### src/rtl/mem_stage_lsu.sv
// MEM-stage load/store unit: formats store data and byte enables, extends load data,
// drives the data-memory request/response bus and stalls the pipeline until the access completes.
module mem_stage_lsu #(
  parameter int size = 32
) (
  input  logic            clk,
  input  logic            reset,
  input  logic [size-1:0] ALU_out_MEM_in,
  input  logic [size-1:0] data2_MEM_in,
  input  logic            DMemWR_MEM_in,
  input  logic            mem_rd_en_MEM_in,
  input  logic [1:0]      store_size_MEM_in,
  input  logic [2:0]      load_size_MEM_in,
  input  logic            hold_in,
  output logic            dmem_req,
  output logic            dmem_we,
  output logic [size-1:0] dmem_addr,
  output logic [size-1:0] dmem_wdata,
  output logic [3:0]      dmem_be,
  input  logic            dmem_gnt,
  input  logic            dmem_rvalid,
  input  logic [size-1:0] dmem_rdata,
  output logic [size-1:0] load_data_MEM_out,
  output logic            lsu_stall,
  output logic            misalign_exc,
  output logic [1:0]      o_dbg_state
);

  typedef enum logic [1:0] {
    IDLE = 2'd0,
    WAIT = 2'd1,
    DONE = 2'd2
  } state_t;

  state_t          r_state;
  logic [1:0]      r_lane_q;
  logic [2:0]      r_size_q;
  logic [size-1:0] r_data_q;

  logic            w_store;
  logic            w_load_legal;
  logic            w_load;
  logic            w_op_valid;
  logic [1:0]      w_acc_size;
  logic            w_misalign;
  logic            w_go;
  logic [7:0]      w_byte;
  logic [15:0]     w_half;
  logic [size-1:0] w_rdata_fmt;

  // Handshake: dmem_req/dmem_gnt form a valid/ready pair; a transfer happens on a
  // clock edge where both are high. dmem_rvalid is honoured only in WAIT.

  always_comb begin
    w_load_legal = 1'b0;
    case (load_size_MEM_in)
      3'b000, 3'b001, 3'b010, 3'b100, 3'b101: w_load_legal = 1'b1;
      default:                                w_load_legal = 1'b0;
    endcase
  end

  assign w_store    = DMemWR_MEM_in && (store_size_MEM_in != 2'b11);
  assign w_load     = mem_rd_en_MEM_in && w_load_legal;
  assign w_op_valid = w_store || w_load;
  // Store wins when both are requested, so its size governs alignment.
  assign w_acc_size = w_store ? store_size_MEM_in : load_size_MEM_in[1:0];
  assign w_misalign = ((w_acc_size == 2'b01) && ALU_out_MEM_in[0]) ||
                      ((w_acc_size == 2'b10) && (ALU_out_MEM_in[1:0] != 2'b00));
  assign w_go       = (r_state == IDLE) && w_op_valid && !w_misalign;

  always_comb begin
    w_byte = 8'h00;
    case (r_lane_q)
      2'd0: w_byte = dmem_rdata[7:0];
      2'd1: w_byte = dmem_rdata[15:8];
      2'd2: w_byte = dmem_rdata[23:16];
      2'd3: w_byte = dmem_rdata[31:24];
      default: w_byte = 8'h00;
    endcase
    w_half = r_lane_q[1] ? dmem_rdata[31:16] : dmem_rdata[15:0];
    w_rdata_fmt = '0;
    case (r_size_q)
      3'b000:  w_rdata_fmt = {{24{w_byte[7]}}, w_byte};
      3'b001:  w_rdata_fmt = {{16{w_half[15]}}, w_half};
      3'b010:  w_rdata_fmt = dmem_rdata;
      3'b100:  w_rdata_fmt = {24'h000000, w_byte};
      3'b101:  w_rdata_fmt = {16'h0000, w_half};
      default: w_rdata_fmt = '0;
    endcase
  end

  always_comb begin
    dmem_req          = 1'b0;
    dmem_we           = 1'b0;
    dmem_addr         = '0;
    dmem_wdata        = '0;
    dmem_be           = 4'b0000;
    load_data_MEM_out = '0;
    lsu_stall         = 1'b0;
    misalign_exc      = 1'b0;
    if (reset) begin
      dmem_addr = {ALU_out_MEM_in[size-1:2], 2'b00};
      case (r_state)
        IDLE: begin
          if (w_op_valid && w_misalign) begin
            misalign_exc = 1'b1;
          end else if (w_go) begin
            dmem_req  = 1'b1;
            dmem_we   = w_store;
            lsu_stall = !(w_store && dmem_gnt);
            if (w_store) begin
              case (store_size_MEM_in)
                2'b00: begin
                  dmem_wdata = {4{data2_MEM_in[7:0]}};
                  dmem_be    = 4'b0001 << ALU_out_MEM_in[1:0];
                end
                2'b01: begin
                  dmem_wdata = {2{data2_MEM_in[15:0]}};
                  dmem_be    = ALU_out_MEM_in[1] ? 4'b1100 : 4'b0011;
                end
                default: begin
                  dmem_wdata = data2_MEM_in;
                  dmem_be    = 4'b1111;
                end
              endcase
            end
          end
        end
        WAIT: begin
          lsu_stall = !dmem_rvalid;
          if (dmem_rvalid) load_data_MEM_out = w_rdata_fmt;
        end
        DONE: load_data_MEM_out = r_data_q;
        default: ;
      endcase
    end
  end

  always_ff @(posedge clk or negedge reset) begin
    if (!reset) begin
      r_state  <= IDLE;
      r_lane_q <= 2'd0;
      r_size_q <= 3'd0;
      r_data_q <= '0;
    end else begin
      case (r_state)
        IDLE: begin
          if (w_go && dmem_gnt) begin
            if (w_store) begin
              r_data_q <= '0;
              if (hold_in) r_state <= DONE;
            end else begin
              r_lane_q <= ALU_out_MEM_in[1:0];
              r_size_q <= load_size_MEM_in;
              r_state  <= WAIT;
            end
          end
        end
        WAIT: begin
          if (dmem_rvalid) begin
            r_data_q <= w_rdata_fmt;
            r_state  <= hold_in ? DONE : IDLE;
          end
        end
        DONE: begin
          // The access already happened; just wait for the pipeline to move on.
          if (!hold_in) r_state <= IDLE;
        end
        default: r_state <= IDLE;
      endcase
    end
  end

  assign o_dbg_state = r_state;

endmodule
### config.mk
export PLATFORM = asap7
export DESIGN_NAME = mem_stage_lsu
export DESIGN_NICKNAME = d
export VERILOG_FILES = /design/src/rtl/mem_stage_lsu.sv
export SDC_FILE = /design/constraint.sdc
export NUM_CORES = 1
export LEC_CHECK = 0
export BUFFER_PORTS_ARGS = -buffer_cell BUFx3_ASAP7_75t_R
export CORE_ASPECT_RATIO = 0.5
export CORE_MARGIN = 2
export CORE_UTILIZATION = 49
export CORNER = BC
export CTS_CLUSTER_SIZE = 20
export DETAILED_ROUTE_END_ITERATION = 6
export PLACE_DENSITY = 0.84
export SETUP_SLACK_MARGIN = 40.0
export SLEW_MARGIN = 5
export SYNTH_ARGS = -nofsm -noshare
export SYNTH_HDL_FRONTEND = slang
export SYNTH_SLANG_ARGS = --single-unit
### constraint.sdc
# times in ps, capacitances in fF
create_clock -name clk -period 240 [get_ports clk]
set_input_delay 24 -clock clk [delete_from_list [all_inputs] [get_ports clk]]
set_output_delay 24 -clock clk [all_outputs]
set_load 1 [all_outputs]
# ---- Yosys cells after proc, flatten, opt, wreduce, memory -nomap -nowiden
# Cells that the tools add are included.
# Widths: inputs -> output; s select.
dict set report word_totals {
  in_bits 108
  reg_bits 39
}
dict set report op_classes {
  muxes 48
  n_bitwise 1
  shift 1
  reduce_logical 25
  n_eq_ne 22
}
# op count
set ops {}
lappend ops {{$mux 32} 11}
lappend ops {{$pmux 32 s2} 3}
lappend ops {{$pmux 32 s5} 1}
lappend ops {{$pmux 8 s4} 1}
lappend ops {{$mux 4} 6}
lappend ops {{$mux 16} 1}
lappend ops {{$mux 1} 15}
lappend ops {{$mux 2} 7}
lappend ops {{$eq 3x3->1 const B} 4}
lappend ops {{$logic_and 1x1->1} 9}
lappend ops {{$eq 2x1->1 const B} 4}
lappend ops {{$eq 2x2->1 const B} 4}
lappend ops {{$ne 2x2->1 const B} 4}
lappend ops {{$pmux 4 s2} 1}
lappend ops {{$reduce_and 4->1} 2}
lappend ops {{$eq 3x1->1 const B} 2}
lappend ops {{$eq 3x2->1 const B} 2}
lappend ops {{$logic_not 2->1} 3}
lappend ops {{$logic_not 3->1} 2}
lappend ops {{$pmux 2 s3} 1}
lappend ops {{$reduce_or 5->1} 1}
lappend ops {{$reduce_bool 2->1} 2}
lappend ops {{$shl 1x2->4 const A} 1}
lappend ops {{$logic_not 1->1} 3}
lappend ops {{6 further kinds} 7}

# ---- Depth between registers and ports, before layout
# Gate-level depths: netlist of the first run.
dict set report logic_depth {
  ltp_word 12
  mapped_depth 8
  mapped_depth_nobuf 5
}

# ---- Worst setup path before layout of the first run
# No wires, ideal clock.
dict set report synth_path {
  path_kind {reg-to-output}
  from {register r_lane_q[1]}
  to {output load_data_MEM_out[20]}
  required_time_ps 216.0
  t_arrival_ps 174.5
  stages_incl_launch_ff 8
  setup_slack_ps 41.5
  path_buffers 2
  path_cell_list {DFFASRHQNx1 -> BUFx3 -> AND2x2 -> AO211x2 -> AO32x2 -> BUFx6f -> OA21x2 -> OA21x2}
}
dict set report synth_between {
  elab_chain_len 6
  elab_cells_between_ends 10
  classes_between {eq/ne (3); mux (6); reduce/logical (1)}
}
# item line_no
set synth_rtl {}
lappend synth_rtl {{from (decl)} 36} ;# logic [1:0] r_lane_q;
lappend synth_rtl {{from (signal assigned)} 153} ;# r_lane_q <= ALU_out_MEM_in[1:0];
lappend synth_rtl {{$eq 2x2->1, or another cell as far along} 73} ;# case (r_lane_q)
lappend synth_rtl {{$pmux 8 s4} 73}
lappend synth_rtl {{$pmux 32 s5 (*)} 82} ;# case (r_size_q)
lappend synth_rtl {{$mux 32 (*)} 131} ;# if (dmem_rvalid) load_data_MEM_out = w_rdata_fmt;
lappend synth_rtl {{$pmux 32 s2 (*)} 103} ;# case (r_state)
lappend synth_rtl {{$mux 32 (*)} 101} ;# if (reset) begin
lappend synth_rtl {{to (decl)} 23} ;# output logic [size-1:0] load_data_MEM_out,
# Mark *: on every way between the ends. The rest lies on a longest branch, timed or not.

# ---- Worst setup path after layout of the first run
dict set report layout_path {
  from {register r_lane_q[1]}
  to {output load_data_MEM_out[11]}
}
# The elaborated chain is that of the path after synthesis.

==> metrics.txt, run 1 <==
First-pass DRT Iterations=5; CTS max path bufs=2; critical path's slowest cell=DFFASRHQNx1; failing checks=setup timing; Finished Layout Cells=between 800 and 900; Die Y=11.6 um; wire per inst=roughly 2.5 um; most numerous cell in the Yosys netlist=AND2x2; final count of hold timing violations=0; Post-Route Utilization=~74%; final-report max-slew violation count=0; clock transition at the registers of the reported paths=18 ps; Synth top cells by count=AND2x2, OA21x2, AO21x1, INVx1, DFFASRHQNx1; later-pin clock latency in the skew report=around 42 ps; Yosys top cell area share=26.2%; htree depth=2; nets@finish=roughly 860; max_cap viols=0; dominant synthesized flop cell=DFFASRHQNx1; measured slew at the worst slew-check pin=116 ps; crit path time final=between 200 and 300 ps; Synth async-reset ratio=between 90% and 100%; reg2reg setup slack=around 48 ps; Leakage Power=about 57 nW; RSZ-0062 raised after global routing=true; switching pwr=0.441 mW; global-route wire length before repair=between 2000 and 3000 um; CTS tree=built; Clock Skews=around 2.1 ps; CP arrival=232 ps; crit path kind=flop to output port; aggregate global-route resource usage=a little over 10%; CTS Sinks=39; Pwr per Cell Area=~14000 nW/um^2; worst relative slew slack=63.8%; final period utilization=107%; YS warnings=1; DIE WIDTH=19.2 um; largest net degree at the start of global routing=64; drt via density=7.32; PnR worst setup slack=-15.8 ps; peak supply drop=approximately 5.5 mV; Int Pwr=between 0.7 and 0.8 mW; Die ar.=222 um^2; Largest stage delay, worst path=54 ps; status=finished with violations; Sw Ratio=37.5%; routability cong.=0.579; Overflow after GRT=0; WL final=roughly 2000 um; initial DRC count=265; Clk pwr share=~15%; CP cell instances=AND2x2, AO211x2, AND3x4, AO222x2, AO32x1, BUFx3; Crit. End Element=output port; worst-path fanout max=5; sequential area share after synthesis=between 20% and 30%; Logic pwr share=59.4%; IO Pins=~210; vias in the first global route=~5400; synth top area cells=DFFASRHQNx1, AND2x2, OA21x2; share of cells above drive strength 1=65.4%; f_max=about 4000 MHz; Clock Tree Root=BUFx4; Fill cells=575; DP HPWL=1480 um; Via Count=5870; P&R area growth vs syn=44.0%; Hold Path Class=input port to flop; I/O Buffers=about 210; placed cell area=roughly 77 um^2; Syn Inst Count=494; WP data required=about 220 ps; final setup TNS=-474 ps; Distinct cells, synth=33; Post-Syn Area=approximately 57 um^2; synthesized area per cell=0.114 um^2; core area=110 um^2; CP Launch Type=flop; Tot Pwr=roughly 1.2 mW; Seq cells post-synth=39; sequential fraction of design power=between 20% and 30%; Row Count=27; Post-DRT Antenna Nets=0; TritonCTS Buffers=5; n_diodes=0; Initial Utilization=51.3%; placed insts=around 770; cell area after layout=81.4 um^2; final setup fails=53; post-detailed-route DRC marker count=0; post-synth top area cell=DFFASRHQNx1
[stage by stage]
| stage | setup slack (ps) | hold WS, ps |
|---|---|---|
| 3_3_place_gp | 25.3 | 34.8 |
| 6_report | -15.8 | 0.943 |
| 4_1_cts | -16.7 | 0.928 |
| 3_5_place_dp | 22.8 | 34.9 |
| 2_1_floorplan | 41.5 | 7.10 |
| 5_1_grt | -22.5 | 0.477 |
[placed cells by master, fill, tap and decap left out, drive strengths merged, types with 3 or more instances in the layout]
cell type and count:
TIEHI 39, AO32 11, INV 49, AO22 10, DFFASRHQN 39, NOR2 8
OR3 5, AND2 115, AO21 58, AO222 8, OR2 9, OA21 73
NAND2 7, BUF 249, OA211 16, AND3 31, AO221 7, OR5 3
[per-layer routing]
layer,track usage (%),wire (um)
M6,0,0
M5,4.64,154
M2,19.5,604
M7,0,0
M3,17.7,789
M4,9.00,440
[power groups by stage]
stage	registers, mW	clock network [mW]	logic (mW)
floorplan	0.302	0	0.491
global placement	0.310	0	0.623
detailed placement	0.312	0	0.630
CTS	0.304	0.173	0.685
global route	0.307	0.181	0.724
finish	0.304	0.173	0.698
[flip-flops by register name (all words and copies together), names as in the netlist]
signal and cells:
r_size_q 3, r_lane_q 2, o_dbg_state 2, r_data_q 32
[path summary, 6_finish.rpt]
path / end / start / depth (start not counted)
min: o_dbg_state[1] / hold_in / 4
max reg2reg: r_data_q[16] / o_dbg_state[0] / 6
min reg2reg: r_data_q[11] / r_data_q[11] / 2
min in group asynchronous: o_dbg_state[1] / reset / 2
max: load_data_MEM_out[11] / r_lane_q[1] / 6
max in group asynchronous: r_data_q[16] / reset / 2
[critical path, delay by kind of cell, from the launching register on]
| family | cells | cell delay [ps] |
|---|---|---|
| AOI/OAI and AO/OA | 3 | 74 |
| buffers and inverters | 1 | 14 |
| DFF | 1 | 54 |
| and+or+nand+nor | 2 | 48 |
[what timing repair did]
item                                   in CTS  in global routing
setup buffers                               6                  4
resized for setup                          40                  0
pin swaps                                  20                  9
endpoints found under the hold margin       1                  0
setup endpoints to repair                 102                 93
hold buffers                                1                  0
gates cloned                                7                  2
[kinds of logic (layout without fill, tap and decap cells)]
logic type	Yosys count	after routing	share of synthesized area [%]
xor+xnor	1	1	0.284
buf+inv	91	298	10.2
flops	39	39	26.2
compound gates	187	191	36.0
other cells	2	41	0.155
simple gates	174	178	27.2
[final cells by class]
class	instances	area [um^2]	share of cell area [%]
tap	54	1.57	1.93
tie	41	1.79	2.20
inverter	48	2.16	2.65
clock buffer	7	0.816	1.00
sequential	39	14.8	18.2
timing repair buffer	242	22.3	27.4
clock inverter	1	0.0875	0.107
multi-input combinational	370	37.9	46.6
(Power assumes the default switching activity.)
==> inputs of run 2 (changes only) <==
CORE_UTILIZATION = 30   (was 49)
PLACE_DENSITY = 0.57   (was 0.84)
RECOVER_POWER = 100   (was unset)
==> run 2 against run 1 <==
Net effect: the run ends with hold timing, setup timing unresolved; sequential share of layout area increased by 0.32 points; critical path type unchanged; via count decreased by 2.7%; first-iteration DRC count fell by 34%.
==> metrics.txt, run 2 (synthesis results as in run 1) <==
routability cong.=0.583 (+0.57%); max_cap viols=0 (unchanged); CTS max path bufs=2 (unchanged); TritonCTS Buffers=5 (unchanged); P&R area growth vs syn=41.5%; cell family with most CP delay=compound AO/OA/AOI/OAI gates; DIE WIDTH=23.4 um (+22%); Overflow after GRT=0 (unchanged); reg2reg setup slack=47 ps (about the same); most common cell after layout, fill and taps aside=BUFx3; Hold Path Class=input port to asynchronous set/reset pin; Worst R2R End=r_data_q[31]; htree depth=2 (unchanged); crit path time final=261 ps (+4.73 ps); Largest stage delay, worst path=55 ps (about the same); Reg with most FFs=r_data_q; I/O Buffers=211 (unchanged); crit path kind=flop to output port; Pwr per Cell Area=14600 nW/um^2 (+1.3%); IO Pins=214 (unchanged); Die Y=13.7 um (+18%); clock transition at the registers of the reported paths=26 ps (+8 ps); CP arrival=237 ps (+5 ps); nets@finish=848 (-0.82%); FF-to-FF Start=o_dbg_state[0]; final period utilization=109% (+2.0 points); drt via density=7.04 (-3.8%); final setup TNS=-500 ps (-25.6 ps); Post-Route Utilization=43.8% (-30 points); final count of hold timing violations=2 (+2); CP Launch Type=flop; PnR worst setup slack=-20.6 ps (-4.73 ps); largest net degree at the start of global routing=78 (+22%); Crit. End Element=output port; cell mode on critical path=OA21x2; max reg flops=32 (unchanged); cell area after layout=80.0 um^2 (-1.8%); failing checks=hold timing, setup timing; Clock Skews=5.42 ps (+3.30 ps); post-detailed-route DRC marker count=0 (unchanged); WP data required=216 ps (about the same); largest registers=r_data_q (32), r_size_q (3); core area=183 um^2 (+66%); worst relative slew slack=48.1% (-16 points); CP cell instances=BUFx6f, AND2x2, AO221x1, OA211x2, OA21x2, OA21x2, BUFx3; CTS tree=built; worst r2r path cells=6 (unchanged); peak supply drop=4.36 mV (-20%); Via Count=5711 (-2.7%); Fill cells=1022 (+78%); placed cell area=77.3 um^2 (+0.99%); Post-DRT Antenna Nets=0 (unchanged); WL final=2030 um (+2.1%); Clock Tree Root=BUFx4; final-report max-slew violation count=0 (unchanged); measured slew at the worst slew-check pin=166 ps (+50.2 ps); Bufs and invs on worst path=2 (+1); Row Count=35 (+30%); worst-path fanout max=14 (+9); status=finished with violations; RSZ-0062 raised after global routing=true; hold slack=-2.39 ps (-3.33 ps); initial DRC count=175 (-34%); final setup fails=32 (-40%); DP HPWL=1600 um (+8.4%); CTS Sinks=39 (unchanged); wire per inst=2.50 um (+0.98%); Initial Utilization=30.9% (-20 points); critical path's slowest cell=DFFASRHQNx1; f_max=3840 MHz (-1.8%); global-route wire length before repair=3030 um (+2.0%); aggregate global-route resource usage=7.25% (-3.0 points); First-pass DRT Iterations=4 (-1); n_diodes=0 (unchanged); most frequent cells in the layout=BUFx3, AND2x2, OA21x2, AO21x1, INVx1; Die ar.=321 um^2 (+44%); share of cells above drive strength 1=65.3% (about the same); Leakage Power=54.6 nW (-4.6%); later-pin clock latency in the skew report=45 ps (+3 ps); vias in the first global route=5304 (-2.3%)
## run 2: cell count changes in the layout (fill, tap and decap cells not counted)
cell / before / now
INVx3: 1 / 3
AO21x1: 58 / 57
BUFx8: 0 / 1
OA21x2: 73 / 70
BUFx2: 2 / 4
AND3x4: 2 / 1
BUFx6f: 19 / 9
AND2x4: 12 / 1
INVx1: 45 / 44
INVx4: 1 / 0
BUFx3: 222 / 225
AO21x2: 0 / 1
AND3x2: 1 / 2
AND2x2: 103 / 114
## run 2: how the worst max path moves through the flow
stage / from / to / slack [ps] / cells after the start
2_1_floorplan: r_lane_q[1] / load_data_MEM_out[20] / 41 / 7
3_3_place_gp: store_size_MEM_in[1] / dmem_be[3] / 21 / 8
3_5_place_dp: store_size_MEM_in[1] / dmem_be[3] / 19 / 8
4_1_cts: r_lane_q[1] / load_data_MEM_out[0] / -17 / 7
5_1_grt: r_lane_q[1] / load_data_MEM_out[30] / -24 / 6
6_report: r_lane_q[1] / load_data_MEM_out[0] / -21 / 7
## run 2: worst register-to-register path, stage delays in order (launching register included)
cell,delay (ps)
DFFASRHQNx1,54
INVx3,14
AND3x1,26
OR5x1,19
OA21x2,16
BUFx6f,20
AO21x1,29
## run 2: timing repair
action / in CTS / in global routing
endpoints found under the hold margin: 8 / 0
cloned: 4 / 1
setup buffers: 2 / 1
pin swaps: 16 / 3
resized for setup: 13 / 8
hold buffers: 3 / 0
endpoints found under the setup margin: 70 / 91
## run 2: cell type report
type                       instances  area, um^2  area share (%)
tap                               70        2.04            2.55
inverter                          48        2.19            2.73
clock inverter                     1      0.0729          0.0912
sequential                        39        14.8            18.5
clock buffer                       7       0.919            1.15
timing repair buffer             238        21.3            26.6
tie                               41        1.79            2.24
multi-input combinational        367        36.9            46.1
## run 2: power by group
| part | switching (mW) | internal, mW |
|---|---|---|
| Combinational | 0.318 | 0.360 |
| Clock | 0.0901 | 0.0989 |
| Sequential | 0.0265 | 0.276 |
## run 2: stage by stage
step	hold slack, ps	setup WS, ps	power, mW	std cells
after floorplan	7.10	41.5	0.793	533
after global placement	34.7	21.4	0.947	792
after detailed placement	34.9	19.3	0.948	792
after CTS	6.87	-16.8	1.16	809
after global routing	5.51	-24.1	1.21	811
final	-2.39	-20.6	1.17	811
## run 2: layer usage
layer / track usage [%] / up-vias / wire length, um
M5: 4.11 / 4 / 191
M7: 0 / - / 0
M6: 0 / 0 / 0
M1: - / 2168 / -
M2: 14.2 / 2949 / 695
M4: 5.33 / 157 / 315
M3: 12.4 / 433 / 827
==> inputs of run 3 (changes only) <==
ABC_AREA = 1   (was unset)
PLACE_DENSITY = 0.56   (was 0.57)
==> run 3 against run 2 <==
Net effect: the flow still finishes with violations (hold timing, setup timing); clock skew is 4.0 ps lower; power is 61% higher; first-iteration DRC count is 40% lower; clock power is 7% lower; non-clock buffer count is 60 higher; global-route usage hardly changed; flip-flop and latch count stayed put; sequential share of layout area is 3.5 points lower; hold slack better by 2.1 ps; combinational power is 90% higher.
==> metrics.txt, run 3 <==
status=finished with violations; failing checks=hold timing, setup timing; later-pin clock latency in the skew report=41 ps (-4 ps); most frequent cells in the layout=BUFx3, NAND2x1, INVx1, AOI21x1, OAI21x1; Seq cells post-synth=39 (unchanged); synth top area cells=DFFASRHQNx1, NAND2x1, AOI21x1; Distinct cells, synth=28 (-15%); Post-Syn Area=67.1 um^2 (+19%); Syn Inst Count=593 (+20%); clock transition at the registers of the reported paths=19 ps (-7 ps); Synth top cells by count=NAND2x1, INVx1, AOI21x1, AND2x2, OAI21x1; DIE WIDTH=25.2 um (+7.5%); Hold Path Class=input port to asynchronous set/reset pin; largest registers=r_data_q (32), r_size_q (3); Crit. End Element=output port; Overflow after GRT=0 (unchanged); worst-path fanout max=8 (-6); nets@finish=1006 (+19%); hold slack=-0.307 ps (+2.08 ps); htree depth=2 (unchanged); synthesized area per cell=0.113 um^2 (-1.0%); CP arrival=240 ps (+3 ps); final-report max-slew violation count=0 (unchanged); Reg with most FFs=r_data_q; M3 GRT Util=14.5% (+2.0 points); dominant synthesized flop cell=DFFASRHQNx1; core area=216 um^2 (+18%); Leakage Power=67.8 nW (+24%); YS warnings=1 (unchanged); most numerous cell in the Yosys netlist=NAND2x1; I/O Buffers=211 (unchanged); Synth async-reset ratio=100% (unchanged); Initial Utilization=31.1% (+0.13 points); n_diodes=0 (unchanged); sequential area share after synthesis=22.0% (-4.1 points); GR Layer Usage M4=4.67% (-0.66 points); max_cap viols=0 (unchanged); Row Count=38 (+8.6%); Post-DRT Antenna Nets=0 (unchanged); aggregate global-route resource usage=7.22% (-0.032 points); Via Count=6316 (+11%); drt via density=6.48 (-8.0%); measured slew at the worst slew-check pin=98.8 ps (-67.3 ps); routability cong.=0.556 (-4.6%); final count of hold timing violations=3 (+1); CTS max path bufs=2 (unchanged); CP Launch Type=flop; Clock Skews=1.45 ps (-3.97 ps); Tot Pwr=1.88 mW (+61%); FF-to-FF Start=o_dbg_state[1]; First-pass DRT Iterations=4 (unchanged); CTS Sinks=39 (unchanged); worst relative slew slack=69.1% (+21 points); WL final=2250 um (+11%); post-detailed-route DRC marker count=0 (unchanged); peak supply drop=5.72 mV (+31%); CTS tree=built; crit path kind=flop to output port; global-route wire length before repair=3390 um (+12%); Yosys top cell area share=22.0% (-4.1 points); Post-Route Utilization=45.7% (+1.9 points); crit path from=r_lane_q[1]; wire per inst=2.31 um (-7.7%); max reg flops=32 (unchanged); largest net degree at the start of global routing=33 (-58%); vias in the first global route=5992 (+13%); post-synth top area cell=DFFASRHQNx1; share of cells above drive strength 1=50.4% (-15 points); crit path time final=264 ps (+3.00 ps); PnR worst setup slack=-23.6 ps (-3.00 ps); P&R area growth vs syn=47.1%; most common cell after layout, fill and taps aside=BUFx3; Die ar.=367 um^2 (+14%); Clock Tree Root=BUFx4; f_max=3790 MHz (-1.1%); IO Pins=214 (unchanged); Die Y=14.6 um (+6.4%); M2 usage=13.4% (-0.77 points); WP data required=216 ps (about the same); final setup fails=55 (+72%); Pwr per Cell Area=19100 nW/um^2 (+30%); final period utilization=110% (+1.3 points); RSZ-0062 raised after global routing=true; DP HPWL=1800 um (+12%); initial DRC count=105 (-40%); TritonCTS Buffers=5 (unchanged); Top Usage Layer GRT=M3
[run 3: changes by cell type in the layout (fill, tap and decap cells not counted), moves of 18 or more]
| cell | before | now |
|---|---|---|
| INVx1 | 44 | 69 |
| AO21x1 | 57 | 27 |
| NAND2x2 | 2 | 22 |
| OA21x2 | 70 | 16 |
| AND2x2 | 114 | 46 |
| AOI21x1 | 2 | 65 |
| OAI21x1 | 1 | 59 |
| NAND2x1 | 5 | 99 |
| BUFx6f | 9 | 36 |
| BUFx2 | 4 | 50 |
| AND3x1 | 28 | 6 |
| NAND3x1 | 0 | 18 |
[run 3: kinds of logic (layout without fill, tap and decap cells)]
family	count (synthesis)	count (layout)	synth area share [%]
AO/OA/AOI/OAI	185	185	30.7
buffers and inverters	120	387	11.1
flip-flops	39	39	22.0
other	2	41	0.130
AND/OR/NAND/NOR	247	247	36.1
[run 3: critical path: stages, from the launching register on]
cell and delay (ps):
DFFASRHQNx1 46, BUFx6f 21, INVx8 6, NAND2x2 7
NAND2x2 11, AND3x1 21, AOI21x1 12, BUFx6f 20
AOI21x1 14, NAND2x2 11, AOI21x1 11, BUFx3 15
[run 3: area by class of cell]
type,instances,area [um^2]
Timing Repair Buffer,298,27.9
Clock buffer,8,0.933
Tie cell,41,1.79
Sequential cell,39,14.8
Timing Repair inverter,1,0.190
Tap cell,76,2.22
Inverter,80,3.92
Fill cell,1167,117
Multi-Input combinational cell,432,47.0
[run 3: per-stage QoR]
stage	setup TNS, ps	cells	area, um^2	worst slack [ps]	hold slack (ps)
6_report	-666	975	98.7	-23.6	-0.307
5_1_grt	-1193	975	98.7	-34.0	0.703
4_1_cts	-750	945	96.6	-26.8	0.960
3_5_place_dp	0	901	88.5	14.0	27.2
3_3_place_gp	0	901	88.5	15.6	26.7
2_1_floorplan	0	632	69.3	18.4	7.10
[run 3: routing by layer]
metal	up-vias	wire [um]
M1	2454	-
M2	3340	753
M3	374	1050
M4	146	293
M5	2	158
M6	0	0
M7	-	0
[run 3: power by group]
group	total (mW)	internal [mW]	switching, mW
Combinational	1.29	0.579	0.712
Sequential	0.417	0.337	0.0798
Clock	0.176	0.0926	0.0834
Total	1.88	1.01	0.875
[run 3: what timing repair did]
action	CTS	global route
pin swaps	27	30
gates resized for setup	84	19
hold buffers	3	0
cloned	8	1
endpoints found under the hold margin	5	0
setup buffers	25	29
endpoints found under the setup margin	106	106
[run 3: worst paths after layout]
kind	end	slack (ps)	cells past startpoint
setup / recovery	load_data_MEM_out[21]	-24	11
hold / removal	r_data_q[25]	-0.3	2
setup reg to reg	r_data_q[26]	13	10
hold reg to reg	r_data_q[14]	38	1
max in group asynchronous	r_data_q[2]	201	2
min in group clk	r_size_q[2]	9	3
